==> config.mk <==
export PLATFORM = ihp-sg13g2
export DESIGN_NAME = write_pointer
export DESIGN_NICKNAME = d
export VERILOG_FILES = /design/src/rtl/fifo_ptr_pkg.sv /design/src/rtl/bin2gray.sv /design/src/rtl/write_pointer.sv
export SDC_FILE = /design/constraint.sdc
export NUM_CORES = 1
export LEC_CHECK = 0
export BUFFER_PORTS_ARGS = -buffer_cell sg13g2_buf_2
export CAP_MARGIN = 0
export CORE_MARGIN = 20
export CORE_UTILIZATION = 25
export CTS_CLUSTER_SIZE = 7
export DETAILED_ROUTE_END_ITERATION = 6
export PLACE_DENSITY_LB_ADDON = 0.05
export REMOVE_ABC_BUFFERS = 1
export SYNTH_ARGS = -nofsm -noshare
export SYNTH_HDL_FRONTEND = slang
export SYNTH_SLANG_ARGS = --single-unit
==> constraint.sdc <==
create_clock -name clk -period 2.3 [get_ports clk]
set_clock_uncertainty 0.05 [all_clocks]
set_input_delay 0.23 -clock clk [delete_from_list [all_inputs] [get_ports clk]]
set_output_delay 0.23 -clock clk [all_outputs]
set_load 0.02 [all_outputs]
==> src/rtl/fifo_ptr_pkg.sv <==
// Shared definitions for the FIFO pointer controllers (write_pointer, read_pointer).
// Holds the default address width, the depth derivation and the fifo_state encoding.
package fifo_ptr_pkg;

  // Default address width; depth is always a power of two.
  localparam int ADDR_W_DEF = 10;

  // Depth derived from an address width.
  function automatic int depth_of(input int aw);
    return 32'sd1 << aw;
  endfunction

  localparam int DEPTH_DEF = depth_of(ADDR_W_DEF);

  // fifo_state encoding as seen on the output port.
  localparam logic [1:0] ST_EMPTY   = 2'd0;
  localparam logic [1:0] ST_PARTIAL = 2'd1;
  localparam logic [1:0] ST_FULL    = 2'd2;

  typedef enum logic [1:0] {
    S_EMPTY   = ST_EMPTY,
    S_PARTIAL = ST_PARTIAL,
    S_FULL    = ST_FULL
  } fifo_state_e;

endpackage

==> src/rtl/bin2gray.sv <==
// Purely combinational binary-to-Gray converter, width-parameterised.
// Used by write_pointer (WPTR_GRAY_EN builds) and later by read_pointer.
module bin2gray #(
  parameter int W = 11
) (
  input  logic [W-1:0] bin,
  output logic [W-1:0] gray
);

  assign gray = bin ^ (bin >> 1);

endmodule

==> src/rtl/write_pointer.sv <==
// Write-side pointer controller for the single-clock FIFO.
// Qualifies producer writes against fullness, advances the extended write pointer,
// derives occupancy / full / almost-full against the read pointer, tracks sticky
// overflow and a registered EMPTY/PARTIAL/FULL state.
// Optional build macro: WPTR_GRAY_EN adds a registered Gray image of wptr (wptr_gray).
module write_pointer
  import fifo_ptr_pkg::*;
#(
  parameter int ADDR_W       = ADDR_W_DEF,
  parameter int AFULL_MARGIN = 4
) (
  input  logic              clk,
  input  logic              rst,
  input  logic              wr,
  input  logic [ADDR_W:0]   rptr,
  input  logic              clr_ovf,
  output logic [ADDR_W:0]   wptr,
  output logic              fifo_we,
  output logic              fifo_full,
  output logic              fifo_afull,
  output logic [ADDR_W:0]   wr_count,
  output logic              overflow,
  output logic [1:0]        fifo_state
`ifdef WPTR_GRAY_EN
  ,
  output logic [ADDR_W:0]   wptr_gray
`endif
);

  // Occupancy value that means "full": MSB set, address bits zero.
  localparam logic [ADDR_W:0] DEPTH_C   = {1'b1, {ADDR_W{1'b0}}};
  localparam logic [ADDR_W:0] AFULL_THR = DEPTH_C - (ADDR_W+1)'(AFULL_MARGIN);
  localparam logic [ADDR_W:0] ONE_C     = {{ADDR_W{1'b0}}, 1'b1};
  localparam logic [ADDR_W:0] ZERO_C    = {(ADDR_W+1){1'b0}};

  logic [ADDR_W:0] wptr_r;
  logic [ADDR_W:0] wptr_next_s;
  logic [ADDR_W:0] occ_next_s;
  logic            full_s;
  logic            ovf_r;
  fifo_state_e     state_r;
  fifo_state_e     state_next_s;

  // Full is judged on current pointers only, so a same-cycle read never rescues a write.
  assign wr_count   = wptr_r - rptr;
  assign full_s     = (wptr_r[ADDR_W] != rptr[ADDR_W]) &&
                      (wptr_r[ADDR_W-1:0] == rptr[ADDR_W-1:0]);
  assign fifo_full  = full_s;
  assign fifo_afull = (wr_count >= AFULL_THR);
  assign fifo_we    = wr & ~full_s & ~rst;

  assign wptr       = wptr_r;
  assign overflow   = ovf_r;
  assign fifo_state = state_r;

  // Pointer after this edge, and the occupancy it implies against the current read pointer.
  always_comb begin
    wptr_next_s = wptr_r;
    if (fifo_we) begin
      wptr_next_s = wptr_r + ONE_C;
    end else begin
      wptr_next_s = wptr_r;
    end
    occ_next_s = wptr_next_s - rptr;
  end

  // Write pointer: advances on every accepted write, wraps naturally through the MSB.
  always_ff @(posedge clk) begin
    if (rst) begin
      wptr_r <= ZERO_C;
    end else begin
      wptr_r <= wptr_next_s;
    end
  end

  // Sticky overflow: a dropped write sets it; a same-edge set beats clr_ovf.
  always_ff @(posedge clk) begin
    if (rst) begin
      ovf_r <= 1'b0;
    end else if (wr && full_s) begin
      ovf_r <= 1'b1;
    end else if (clr_ovf) begin
      ovf_r <= 1'b0;
    end else begin
      ovf_r <= ovf_r;
    end
  end

  // State register for the occupancy FSM.
  always_ff @(posedge clk) begin
    if (rst) begin
      state_r <= S_EMPTY;
    end else begin
      state_r <= state_next_s;
    end
  end

  // Next state from next-cycle occupancy; EMPTY never jumps straight to FULL.
  always_comb begin
    state_next_s = state_r;
    case (state_r)
      S_EMPTY: begin
        if (occ_next_s != ZERO_C) begin
          state_next_s = S_PARTIAL;
        end else begin
          state_next_s = S_EMPTY;
        end
      end
      S_PARTIAL, S_FULL: begin
        if (occ_next_s == DEPTH_C) begin
          state_next_s = S_FULL;
        end else if (occ_next_s == ZERO_C) begin
          state_next_s = S_EMPTY;
        end else begin
          state_next_s = S_PARTIAL;
        end
      end
      default: begin
        state_next_s = S_EMPTY;
      end
    endcase
  end

`ifdef WPTR_GRAY_EN
  logic [ADDR_W:0] gray_s;
  logic [ADDR_W:0] gray_r;

  bin2gray #(
    .W(ADDR_W + 1)
  ) u_bin2gray (
    .bin  (wptr_r),
    .gray (gray_s)
  );

  // Gray image of the updated pointer, one cycle behind wptr.
  always_ff @(posedge clk) begin
    if (rst) begin
      gray_r <= ZERO_C;
    end else begin
      gray_r <= gray_s;
    end
  end

  assign wptr_gray = gray_r;
`endif

endmodule

==> results.sh, run 1 <==
export IMPL_drv_fanout=0
export IMPL_setup_viol_count_final=2
export IMPL_fin_max_slew_vios=0
export IMPL_clk_latency_ps=180
export IMPL_multi_input_area_um2=3003
export IMPL_failing_checks="setup timing"
export IMPL_n_tap_cell=0
export IMPL_start_kind="register"
export IMPL_routabilityCongestion=0.5151
export IMPL_grt_usage_pct=6.250
export IMPL_detailed_place_hpwl_mm=10.41
export IMPL_tritoncts_num_sinks=14
export IMPL_initial_antenna_violation_count=0
export IMPL_dr_total_vias=2844
export IMPL_cts_root_buffer_cell="sg13g2_buf_4"
export IMPL_max_clock_path_buffers=2
export IMPL_area_growth_syn_to_layout_pct=43.76
export IMPL_setup_worst_path_class="reg -> reg"
export IMPL_seq_area_um2=691.3
export IMPL_fp_dieH_um=165.1
export IMPL_design_die_area_um2=27260
export IMPL_tightestPinTransition_ps=270.3
export IMPL_post_place_cells=505
export IMPL_netSwitchingFraction_pct=27.76
export IMPL_final_setup_worst_slack_ps=-54.11
export IMPL_final_period_demand_of_the_worst_path_ps=2354
export IMPL_postRouteWirelength_mm=12.36
export IMPL_synth_most_common_cell="sg13g2_nor2_1"
export IMPL_placement_io_buffers=42
export IMPL_cap_violations=0
export IMPL_layout_drive_gt1_share_pct=17.26
export IMPL_finish_net_count=550
export IMPL_vdd_ir_drop_max_mv=1.621
export IMPL_die_width_um=165.1
export IMPL_ant_nets=0
export IMPL_ioPinCount=43
export IMPL_drt_first_pass_iters=4
export IMPL_internal_power_uw=479.8
export IMPL_critical_path_endpoint_type="register"
export IMPL_drt_drc_violations_left=0
export IMPL_synthTopCellsByCount="54 x sg13g2_nor2_1, 33 x sg13g2_xnor2_1, 29 x sg13g2_a21oi_1"
export IMPL_min_from="clr_ovf"
export IMPL_yosys_register_bits=14
export IMPL_cts_tree="done"
export IMPL_post_synth_inst_count=340
export IMPL_cts_clk_pin_slew_worst_paths_ps=60
export IMPL_unique_cell_type_count_in_the_yosys_netlist=30
export IMPL_switching_power_uw=184.6
export IMPL_syn_area_um2=3914
export IMPL_grt_overflow_total=0
export IMPL_final_instance_count_excl_fill=533
export IMPL_standby_leakage_power_uw=0.5963
export IMPL_netlist_area_leader_share_pct=17.53
export IMPL_initial_core_utilization_pct=25.93
export IMPL_power_sequential_fraction_pct=50.2
export IMPL_slew_headroom_pct=89.22
export IMPL_via_count_of_the_first_global_routing_pass=3022
export IMPL_hold_removal_path_class="in -> reg"
export IMPL_yosysWarningCount=1
export IMPL_timing_critical_path_required_ps=2320
export IMPL_p_clk_share_pct=16.5
export IMPL_max_freq_mhz=424.8
export IMPL_detail_route_wl_per_cell_um=23.19
export IMPL_ys_flop_type="sg13g2_dfrbpq_1"
export IMPL_synth_seq_area_share_pct=17.53
export IMPL_cts_inserted_buffers=3
export IMPL_post_route_total_power_uw=664.9
export IMPL_rows=32
export IMPL_setup_repair_after_global_routing_missed_its_margin="yes"
export IMPL_ys_top_cells_by_area="sg13g2_dfrbpq_1 18%, sg13g2_xnor2_1 12%, sg13g2_nor2_1 10%"
export IMPL_global_route_wire_length_before_repair_mm=19.28
export IMPL_worst_ep_arrival_time_ps=2380
export IMPL_postLayoutCellArea_um2=5626
export IMPL_setup_tns_ps=-66.30
export IMPL_crit_path_max_fanout=4
export IMPL_routed_via_density=5.336
export IMPL_initialDrtViolationCount=98
export IMPL_insertedDiodeCount=0
export IMPL_largest_net_degree_at_the_start_of_global_routing=9
export IMPL_fill_cells=1104
export IMPL_core_area_um2=15100
export IMPL_cp_startpoint="wptr[10]"
export IMPL_placedInstanceArea_um2=5213
export IMPL_synth_area_leader_cell="sg13g2_dfrbpq_1"
export IMPL_r2r_startpoint="wptr[10]"
export IMPL_htreeDepth=1
export IMPL_synth_avg_cell_area_um2=11.51
export IMPL_status="finished, violations left"
export IMPL_final_hold_viol_count=0
export IMPL_power_density_nw_per_um2=118.2
export IMPL_part_of_the_total_power_dissipated_in_combinational_logic_pct=33.3
export IMPL_period_share_pct=102.4
[power by group through the flow]
| stage | combinational, µW | sequential (µW) | clock [µW] |
|---|---|---|---|
| floorplan | 91.6 | 343 | 0 |
| global route | 247 | 333 | 126 |
| finish | 221 | 334 | 110 |
| global placement | 194 | 339 | 0 |
| detailed placement | 193 | 339 | 0 |
| CTS | 207 | 333 | 117 |
[worst paths after layout]
check	slack [ps]	end	cells after the start
max reg2reg	-50	fifo_state[0]	17
max	-50	fifo_state[0]	17
min reg2reg	290	overflow	2
min	230	overflow	4
[cell usage in the layout, fill, tap and decap left out, types with 6 or more instances in the layout]
cell,instances
sg13g2_xor2_1,9
sg13g2_or2_1,9
sg13g2_nor2b_1,7
sg13g2_nand4_1,9
sg13g2_a221oi_1,16
sg13g2_nand2_1,21
sg13g2_nand3_1,12
sg13g2_tiehi,14
sg13g2_nor3_1,7
sg13g2_xnor2_1,33
sg13g2_a21oi_1,24
sg13g2_inv_1,16
sg13g2_a21o_1,6
sg13g2_dfrbpq_1,11
sg13g2_nand2b_1,8
sg13g2_o21ai_1,25
sg13g2_buf_1,131
sg13g2_buf_2,60
sg13g2_nor2_1,52
sg13g2_buf_4,7
[metrics by stage]
stage	util, %	hold slack (ps)	worst slack [ps]
2_1_floorplan	-	235.9	-223.7
3_3_place_gp	34.53	271.5	-210.7
3_5_place_dp	34.53	285.1	-209.7
4_1_cts	36.14	220.4	-62.81
5_1_grt	37.27	226.9	-263.0
6_report	37.27	230.2	-54.11
[layout make-up]
cell class | instances | share of cell area [%]
clock buffer | 3 | 0.7739
inverter | 17 | 1.677
tie | 14 | 1.806
sequential | 14 | 12.29
timing repair buffer | 200 | 30.09
multi-input combinational | 285 | 53.37
[state kept, by name (all words and copies together), names as in the netlist]
register and count:
overflow 1, wptr 11, fifo_state 2
[worst max-delay path, cell delays in order (launching register included)]
cell,delay [ps]
sg13g2_dfrbpq_1,200
sg13g2_xor2_1,100
sg13g2_buf_2,100
sg13g2_nand4_1,170
sg13g2_buf_2,140
sg13g2_buf_1,70
sg13g2_nor2_1,70
sg13g2_a221oi_1,90
sg13g2_buf_2,110
sg13g2_nor3_2,100
sg13g2_buf_1,100
sg13g2_o21ai_1,80
sg13g2_a221oi_1,220
sg13g2_buf_1,130
sg13g2_o21ai_1,60
sg13g2_a221oi_1,210
sg13g2_a221oi_1,120
sg13g2_a21o_1,130
[cell families (layout without fill, tap and decap cells)]
logic type	after synthesis	in the layout	synth area share, %
multiplexers	3	3	1.391
flip-flops	14	14	17.53
AND/OR/NAND/NOR	159	159	35.65
other	1	14	0.1855
buffers and inverters	40	220	7.882
AO/OA/AOI/OAI	81	81	21.79
XOR/XNOR	42	42	15.58
[metal layers]
| layer | routed length [µm] | GRT usage, % | part of all wire, % |
|---|---|---|---|
| Metal2 | 6083 | 13.95 | 49 |
| Metal3 | 6143 | 11.30 | 50 |
| Metal4 | 135 | 0 | 1.1 |
| Metal5 | 0 | 0 | 0 |
[repair_timing]
| action | in CTS | in global routing |
|---|---|---|
| gates resized for setup | 13 | 20 |
| pin swaps | 21 | 30 |
| setup endpoints to repair | 3 | 5 |
| hold buffers | 0 | 0 |
| setup buffers | 20 | 8 |
No activity file was read; power rests on OpenSTA's default activity.
==> run 2: changes to the inputs <==
--- a/config.mk
+++ b/config.mk
@@ -7,6 +7,7 @@
 export LEC_CHECK = 0
 export BUFFER_PORTS_ARGS = -buffer_cell sg13g2_buf_2
 export CAP_MARGIN = 0
+export CORE_ASPECT_RATIO = 0.75
 export CORE_MARGIN = 20
 export CORE_UTILIZATION = 25
 export CTS_CLUSTER_SIZE = 7
==> results.sh, run 2 (synthesis results as in run 1) <==
export IMPL_timing_critical_path_required_ps=2260
export IMPL_initialDrtViolationCount=120
export IMPL_rows=27
export IMPL_insertedDiodeCount=0
export IMPL_crit_path_max_fanout=4
export IMPL_power_density_nw_per_um2=124.6
export IMPL_die_width_um=184.5
export IMPL_switching_power_uw=176.7
export IMPL_grt_overflow_total=0
export IMPL_routabilityCongestion=0.4919
export IMPL_final_hold_viol_count=0
export IMPL_cts_root_buffer_cell="sg13g2_buf_8"
export IMPL_final_common_cell="sg13g2_buf_1"
export IMPL_fp_dieH_um=148.4
export IMPL_drt_drc_violations_left=0
export IMPL_ioPinCount=43
export IMPL_start_kind="register"
export IMPL_design_die_area_um2=27370
export IMPL_tritoncts_num_sinks=14
export IMPL_htreeDepth=1
export IMPL_hold_path_endpoint="overflow"
export IMPL_max_freq_mhz=424.9
export IMPL_tightestPinTransition_ps=370.5
export IMPL_cts_inserted_buffers=3
export IMPL_p_clk_share_pct=22.0
export IMPL_detail_route_wl_per_cell_um=23.73
export IMPL_standby_leakage_power_uw=0.5868
export IMPL_critical_path_endpoint_type="register"
export IMPL_internal_power_uw=518.6
export IMPL_n_tap_cell=0
export IMPL_r2r_startpoint="wptr[10]"
export IMPL_setup_worst_path_class="reg -> reg"
export IMPL_min_from="overflow"
export IMPL_layout_drive_gt1_share_pct=13.97
export IMPL_max_clock_path_buffers=2
export IMPL_global_route_wire_length_before_repair_mm=20.33
export IMPL_via_count_of_the_first_global_routing_pass=3288
export IMPL_final_cell_mix="149 x sg13g2_buf_1, 57 x sg13g2_buf_2, 53 x sg13g2_nor2_1"
export IMPL_reg2reg_setup_slack_ps=-50
export IMPL_hold_removal_path_class="reg -> reg"
export IMPL_cap_violations=0
export IMPL_postCtsHoldBufs=0
export IMPL_initial_antenna_violation_count=0
export IMPL_rr_worst_depth=16
export IMPL_initial_core_utilization_pct=26.63
export IMPL_ant_nets=0
export IMPL_postRouteWirelength_mm=12.91
export IMPL_failing_checks="setup timing"
export IMPL_dr_total_vias=2976
export IMPL_worst_ep_arrival_time_ps=2320
export IMPL_fin_max_slew_vios=0
export IMPL_final_setup_worst_slack_ps=-53.51
export IMPL_post_route_total_power_uw=695.9
export IMPL_holdPathStages=2
export IMPL_netSwitchingFraction_pct=25.39
export IMPL_setup_viol_count_final=2
export IMPL_dpl_worst_slack_ps=-273.6
export IMPL_area_growth_syn_to_layout_pct=42.70
export IMPL_routed_via_density=5.471
export IMPL_regToRegEndpoint="fifo_state[0]"
export IMPL_placement_io_buffers=42
export IMPL_drv_fanout=0
export IMPL_status="finished, violations left"
export IMPL_vdd_ir_drop_max_mv=2.165
export IMPL_setup_repair_after_global_routing_missed_its_margin="yes"
export IMPL_finish_net_count=561
export IMPL_clk_latency_ps=130
export IMPL_largest_register_ff_count=11
export IMPL_drt_first_pass_iters=4
export IMPL_final_period_demand_of_the_worst_path_ps=2354
export IMPL_hold_slack_ps=272.9
export IMPL_layout_core_utilization_pct=38.00
export IMPL_setup_tns_ps=-75.78
export IMPL_power_sequential_fraction_pct=48.4
export IMPL_grt_usage_pct=6.402
export IMPL_largest_net_degree_at_the_start_of_global_routing=9
export IMPL_cts_clk_pin_slew_worst_paths_ps=30
export IMPL_part_of_the_total_power_dissipated_in_combinational_logic_pct=29.7
export IMPL_core_area_um2=14700
export IMPL_detailed_place_hpwl_mm=10.96
export IMPL_cts_tree="done"
export IMPL_slew_headroom_pct=85.22
export IMPL_period_share_pct=102.3
[run 2: worst max-delay path by stage]
stage	endpoint	from	cells past startpoint	slack [ps]
3_5_place_dp	fifo_state[0]	rptr[10]	15	-270
3_3_place_gp	fifo_state[1]	rptr[10]	15	-330
5_1_grt	fifo_state[0]	wptr[10]	16	-260
2_1_floorplan	fifo_state[0]	wptr[6]	11	-220
6_report	fifo_state[0]	wptr[10]	16	-50
4_1_cts	fifo_state[0]	wptr[10]	15	-50
[run 2: repair_timing]
item                       4_1_cts  5_1_grt
setup buffers                   32        6
setup endpoints to repair        2        6
pin swaps                       15       16
gates resized for setup          9        8
[run 2: metal layers]
layer / GRT usage (%) / up-vias / wire (µm)
Metal3: 12.76 / 47 / 7149
Metal4: 0 / 0 / 217
Metal2: 12.76 / 1339 / 5542
Metal5: 0 / - / 0
Metal1: - / 1590 / -
[run 2: worst max-delay path, stage by stage (launching register included)]
cell	delay, ps
sg13g2_dfrbpq_2	190
sg13g2_xor2_1	100
sg13g2_buf_2	120
sg13g2_nand4_1	160
sg13g2_buf_1	120
sg13g2_buf_2	80
sg13g2_o21ai_1	100
sg13g2_a221oi_1	150
sg13g2_buf_1	110
sg13g2_nor3_2	100
sg13g2_buf_1	110
sg13g2_a21o_1	130
sg13g2_nand4_1	180
sg13g2_o21ai_1	140
sg13g2_a221oi_1	150
sg13g2_a221oi_1	160
sg13g2_a21o_1	100
[run 2: layout make-up]
cell class                 count  area, µm²
inverter                      17      94.35
multi-input combinational    285       2957
sequential                    14      689.5
tie                           14      101.6
fill                        1006       9112
clock buffer                   3      70.76
timing repair buffer         211       1671
[run 2: power groups by stage]
stage / registers [µW] / clock network (µW) / logic (µW)
CTS: 336 / 160 / 204
floorplan: 343 / 0 / 91.6
global placement: 339 / 0 / 194
detailed placement: 339 / 0 / 193
global route: 337 / 166 / 231
finish: 337 / 153 / 206
[run 2: stage by stage]
stage               instance area (µm²)  std cells
floorplan                          3792        330
global placement                   5186        505
detailed placement                 5186        505
CTS                                5512        539
global route                       5585        544
finish                             5585        544
==> run 3: changes to the inputs <==
--- a/config.mk
+++ b/config.mk
@@ -9,7 +9,7 @@
 export CAP_MARGIN = 0
 export CORE_ASPECT_RATIO = 0.75
 export CORE_MARGIN = 20
-export CORE_UTILIZATION = 25
+export CORE_UTILIZATION = 54
 export CTS_CLUSTER_SIZE = 7
 export DETAILED_ROUTE_END_ITERATION = 6
 export PLACE_DENSITY_LB_ADDON = 0.05
==> results.sh, run 3 (synthesis results as in run 1) <==
export IMPL_final_cell_mix="91 x sg13g2_buf_1, 55 x sg13g2_buf_2, 51 x sg13g2_nor2_1"
export IMPL_cts_clk_pin_slew_worst_paths_ps=50
export IMPL_worst_ep_arrival_time_ps=2370
export IMPL_postRouteWirelength_mm=10.97
export IMPL_rr_worst_depth=15
export IMPL_part_of_the_total_power_dissipated_in_combinational_logic_pct=30.8
export IMPL_drv_fanout=0
export IMPL_cts_tree="done"
export IMPL_critical_path_endpoint_type="register"
export IMPL_cts_inserted_buffers=3
export IMPL_setup_repair_after_global_routing_missed_its_margin="yes"
export IMPL_standby_leakage_power_uw=0.1170
export IMPL_detailed_place_hpwl_mm=9.077
export IMPL_power_density_nw_per_um2=120.6
export IMPL_rows=18
export IMPL_dr_total_vias=2937
export IMPL_ioPinCount=43
export IMPL_post_place_cells=466
export IMPL_insertedDiodeCount=0
export IMPL_grt_usage_pct=9.364
export IMPL_postLayoutCellArea_um2=5171
export IMPL_fin_max_slew_vios=0
export IMPL_crit_path_max_fanout=4
export IMPL_design_die_area_um2=15730
export IMPL_switching_power_uw=164.2
export IMPL_hold_slack_ps=225.8
export IMPL_start_kind="register"
export IMPL_grt_overflow_total=0
export IMPL_placedInstanceArea_um2=4888
export IMPL_area_growth_syn_to_layout_pct=32.13
export IMPL_final_period_demand_of_the_worst_path_ps=2360
export IMPL_largest_net_degree_at_the_start_of_global_routing=9
export IMPL_final_instance_count_excl_fill=484
export IMPL_n_tap_cell=0
export IMPL_placement_io_buffers=42
export IMPL_detail_route_wl_per_cell_um=22.66
export IMPL_vdd_ir_drop_max_mv=3.097
export IMPL_cts_root_buffer_cell="sg13g2_buf_4"
export IMPL_routed_via_density=6.068
export IMPL_cap_violations=0
export IMPL_dpl_worst_slack_ps=-133.5
export IMPL_largest_register_ff_count=11
export IMPL_die_width_um=138.3
export IMPL_drt_first_pass_iters=4
export IMPL_htreeDepth=1
export IMPL_routabilityCongestion=0.5194
export IMPL_layout_drive_gt1_share_pct=16.94
export IMPL_tightestPinTransition_ps=269.7
export IMPL_final_common_cell="sg13g2_buf_1"
export IMPL_finish_net_count=501
export IMPL_internal_power_uw=459.1
export IMPL_tritoncts_num_sinks=14
export IMPL_initial_antenna_violation_count=0
export IMPL_setup_tns_ps=-64.86
export IMPL_slew_headroom_pct=89.25
export IMPL_drt_drc_violations_left=0
export IMPL_fp_dieH_um=113.7
export IMPL_status="finished, violations left"
export IMPL_timing_critical_path_required_ps=2310
export IMPL_max_freq_mhz=423.7
export IMPL_core_area_um2=6662
export IMPL_final_hold_viol_count=0
export IMPL_holdPathStages=3
export IMPL_initial_core_utilization_pct=58.74
export IMPL_ant_nets=0
export IMPL_netSwitchingFraction_pct=26.34
export IMPL_fill_cells=342
export IMPL_setup_viol_count_final=2
export IMPL_power_sequential_fraction_pct=53.9
export IMPL_failing_checks="setup timing"
export IMPL_global_route_wire_length_before_repair_mm=17.32
export IMPL_final_setup_worst_slack_ps=-60.34
export IMPL_via_count_of_the_first_global_routing_pass=2936
export IMPL_period_share_pct=102.6
export IMPL_setup_worst_path_class="reg -> reg"
export IMPL_hold_removal_path_class="in -> reg"
export IMPL_initialDrtViolationCount=183
export IMPL_p_clk_share_pct=15.3
export IMPL_max_clock_path_buffers=2
export IMPL_clk_latency_ps=170
==> run 3: cell types whose count changed in the layout (fill, tap and decap cells not counted), sizes merged <==
cell  previous run  this run
buf            214       154
==> run 3: final timing paths <==
path | slack [ps] | start | end
worst max-delay path | -60 | wptr[10] | fifo_state[0]
worst min-delay path | 230 | wr | overflow
worst max register to register | -60 | wptr[10] | fifo_state[0]
worst min register to register | 290 | overflow | overflow
==> run 3: layout make-up <==
cell class,count,area [µm²],share of cell area [%]
Timing Repair Buffer,151,1241,24.00
Multi-Input combinational cell,285,3001,58.04
Tie cell,14,101.6,1.965
Clock buffer,3,43.55,0.8421
Inverter,17,94.35,1.825
Sequential cell,14,689.5,13.33
==> run 3: power groups by stage <==
stage / combinational, µW / sequential (µW) / clock, µW
final: 192 / 336 / 95.3
after global routing: 209 / 336 / 106
after CTS: 180 / 336 / 97.5
after detailed placement: 178 / 340 / 0
after global placement: 175 / 340 / 0
after floorplan: 91.6 / 343 / 0
==> run 3: per-stage QoR <==
step,utilization [%],power (µW)
5_1_grt,77.61,651.6
3_3_place_gp,73.37,514.4
2_1_floorplan,-,434.2
6_report,77.61,623.5
4_1_cts,74.46,613.9
3_5_place_dp,73.37,518.3
==> run 3: critical path, cell delays in order (launching register included) <==
cell and delay (ps):
sg13g2_dfrbpq_1 200, sg13g2_xor2_1 210, sg13g2_nand4_1 190, sg13g2_buf_2 130, sg13g2_o21ai_1 140, sg13g2_a221oi_1 180, sg13g2_buf_1 110, sg13g2_nor3_2 80
sg13g2_buf_2 110, sg13g2_a21o_1 120, sg13g2_nand4_1 150, sg13g2_o21ai_1 120, sg13g2_a221oi_1 100, sg13g2_buf_2 120, sg13g2_a221oi_1 130, sg13g2_a21o_1 100
==> run 3: routing by layer <==
metal   up-vias  global-route usage [%]  wire [µm]
Metal3      120                   16.08       5395
Metal4        0                       0        459
Metal2     1345                   22.24       5111
Metal5        -                       0          0
Metal1     1472                       -          -
==> run 3: timing repair <==
item | CTS | global route
setup endpoints to repair | 3 | 5
hold buffers | 0 | 0
setup buffers | 1 | 14
pin swaps | 5 | 26
gates resized for setup | 5 | 24
cloned | 0 | 0
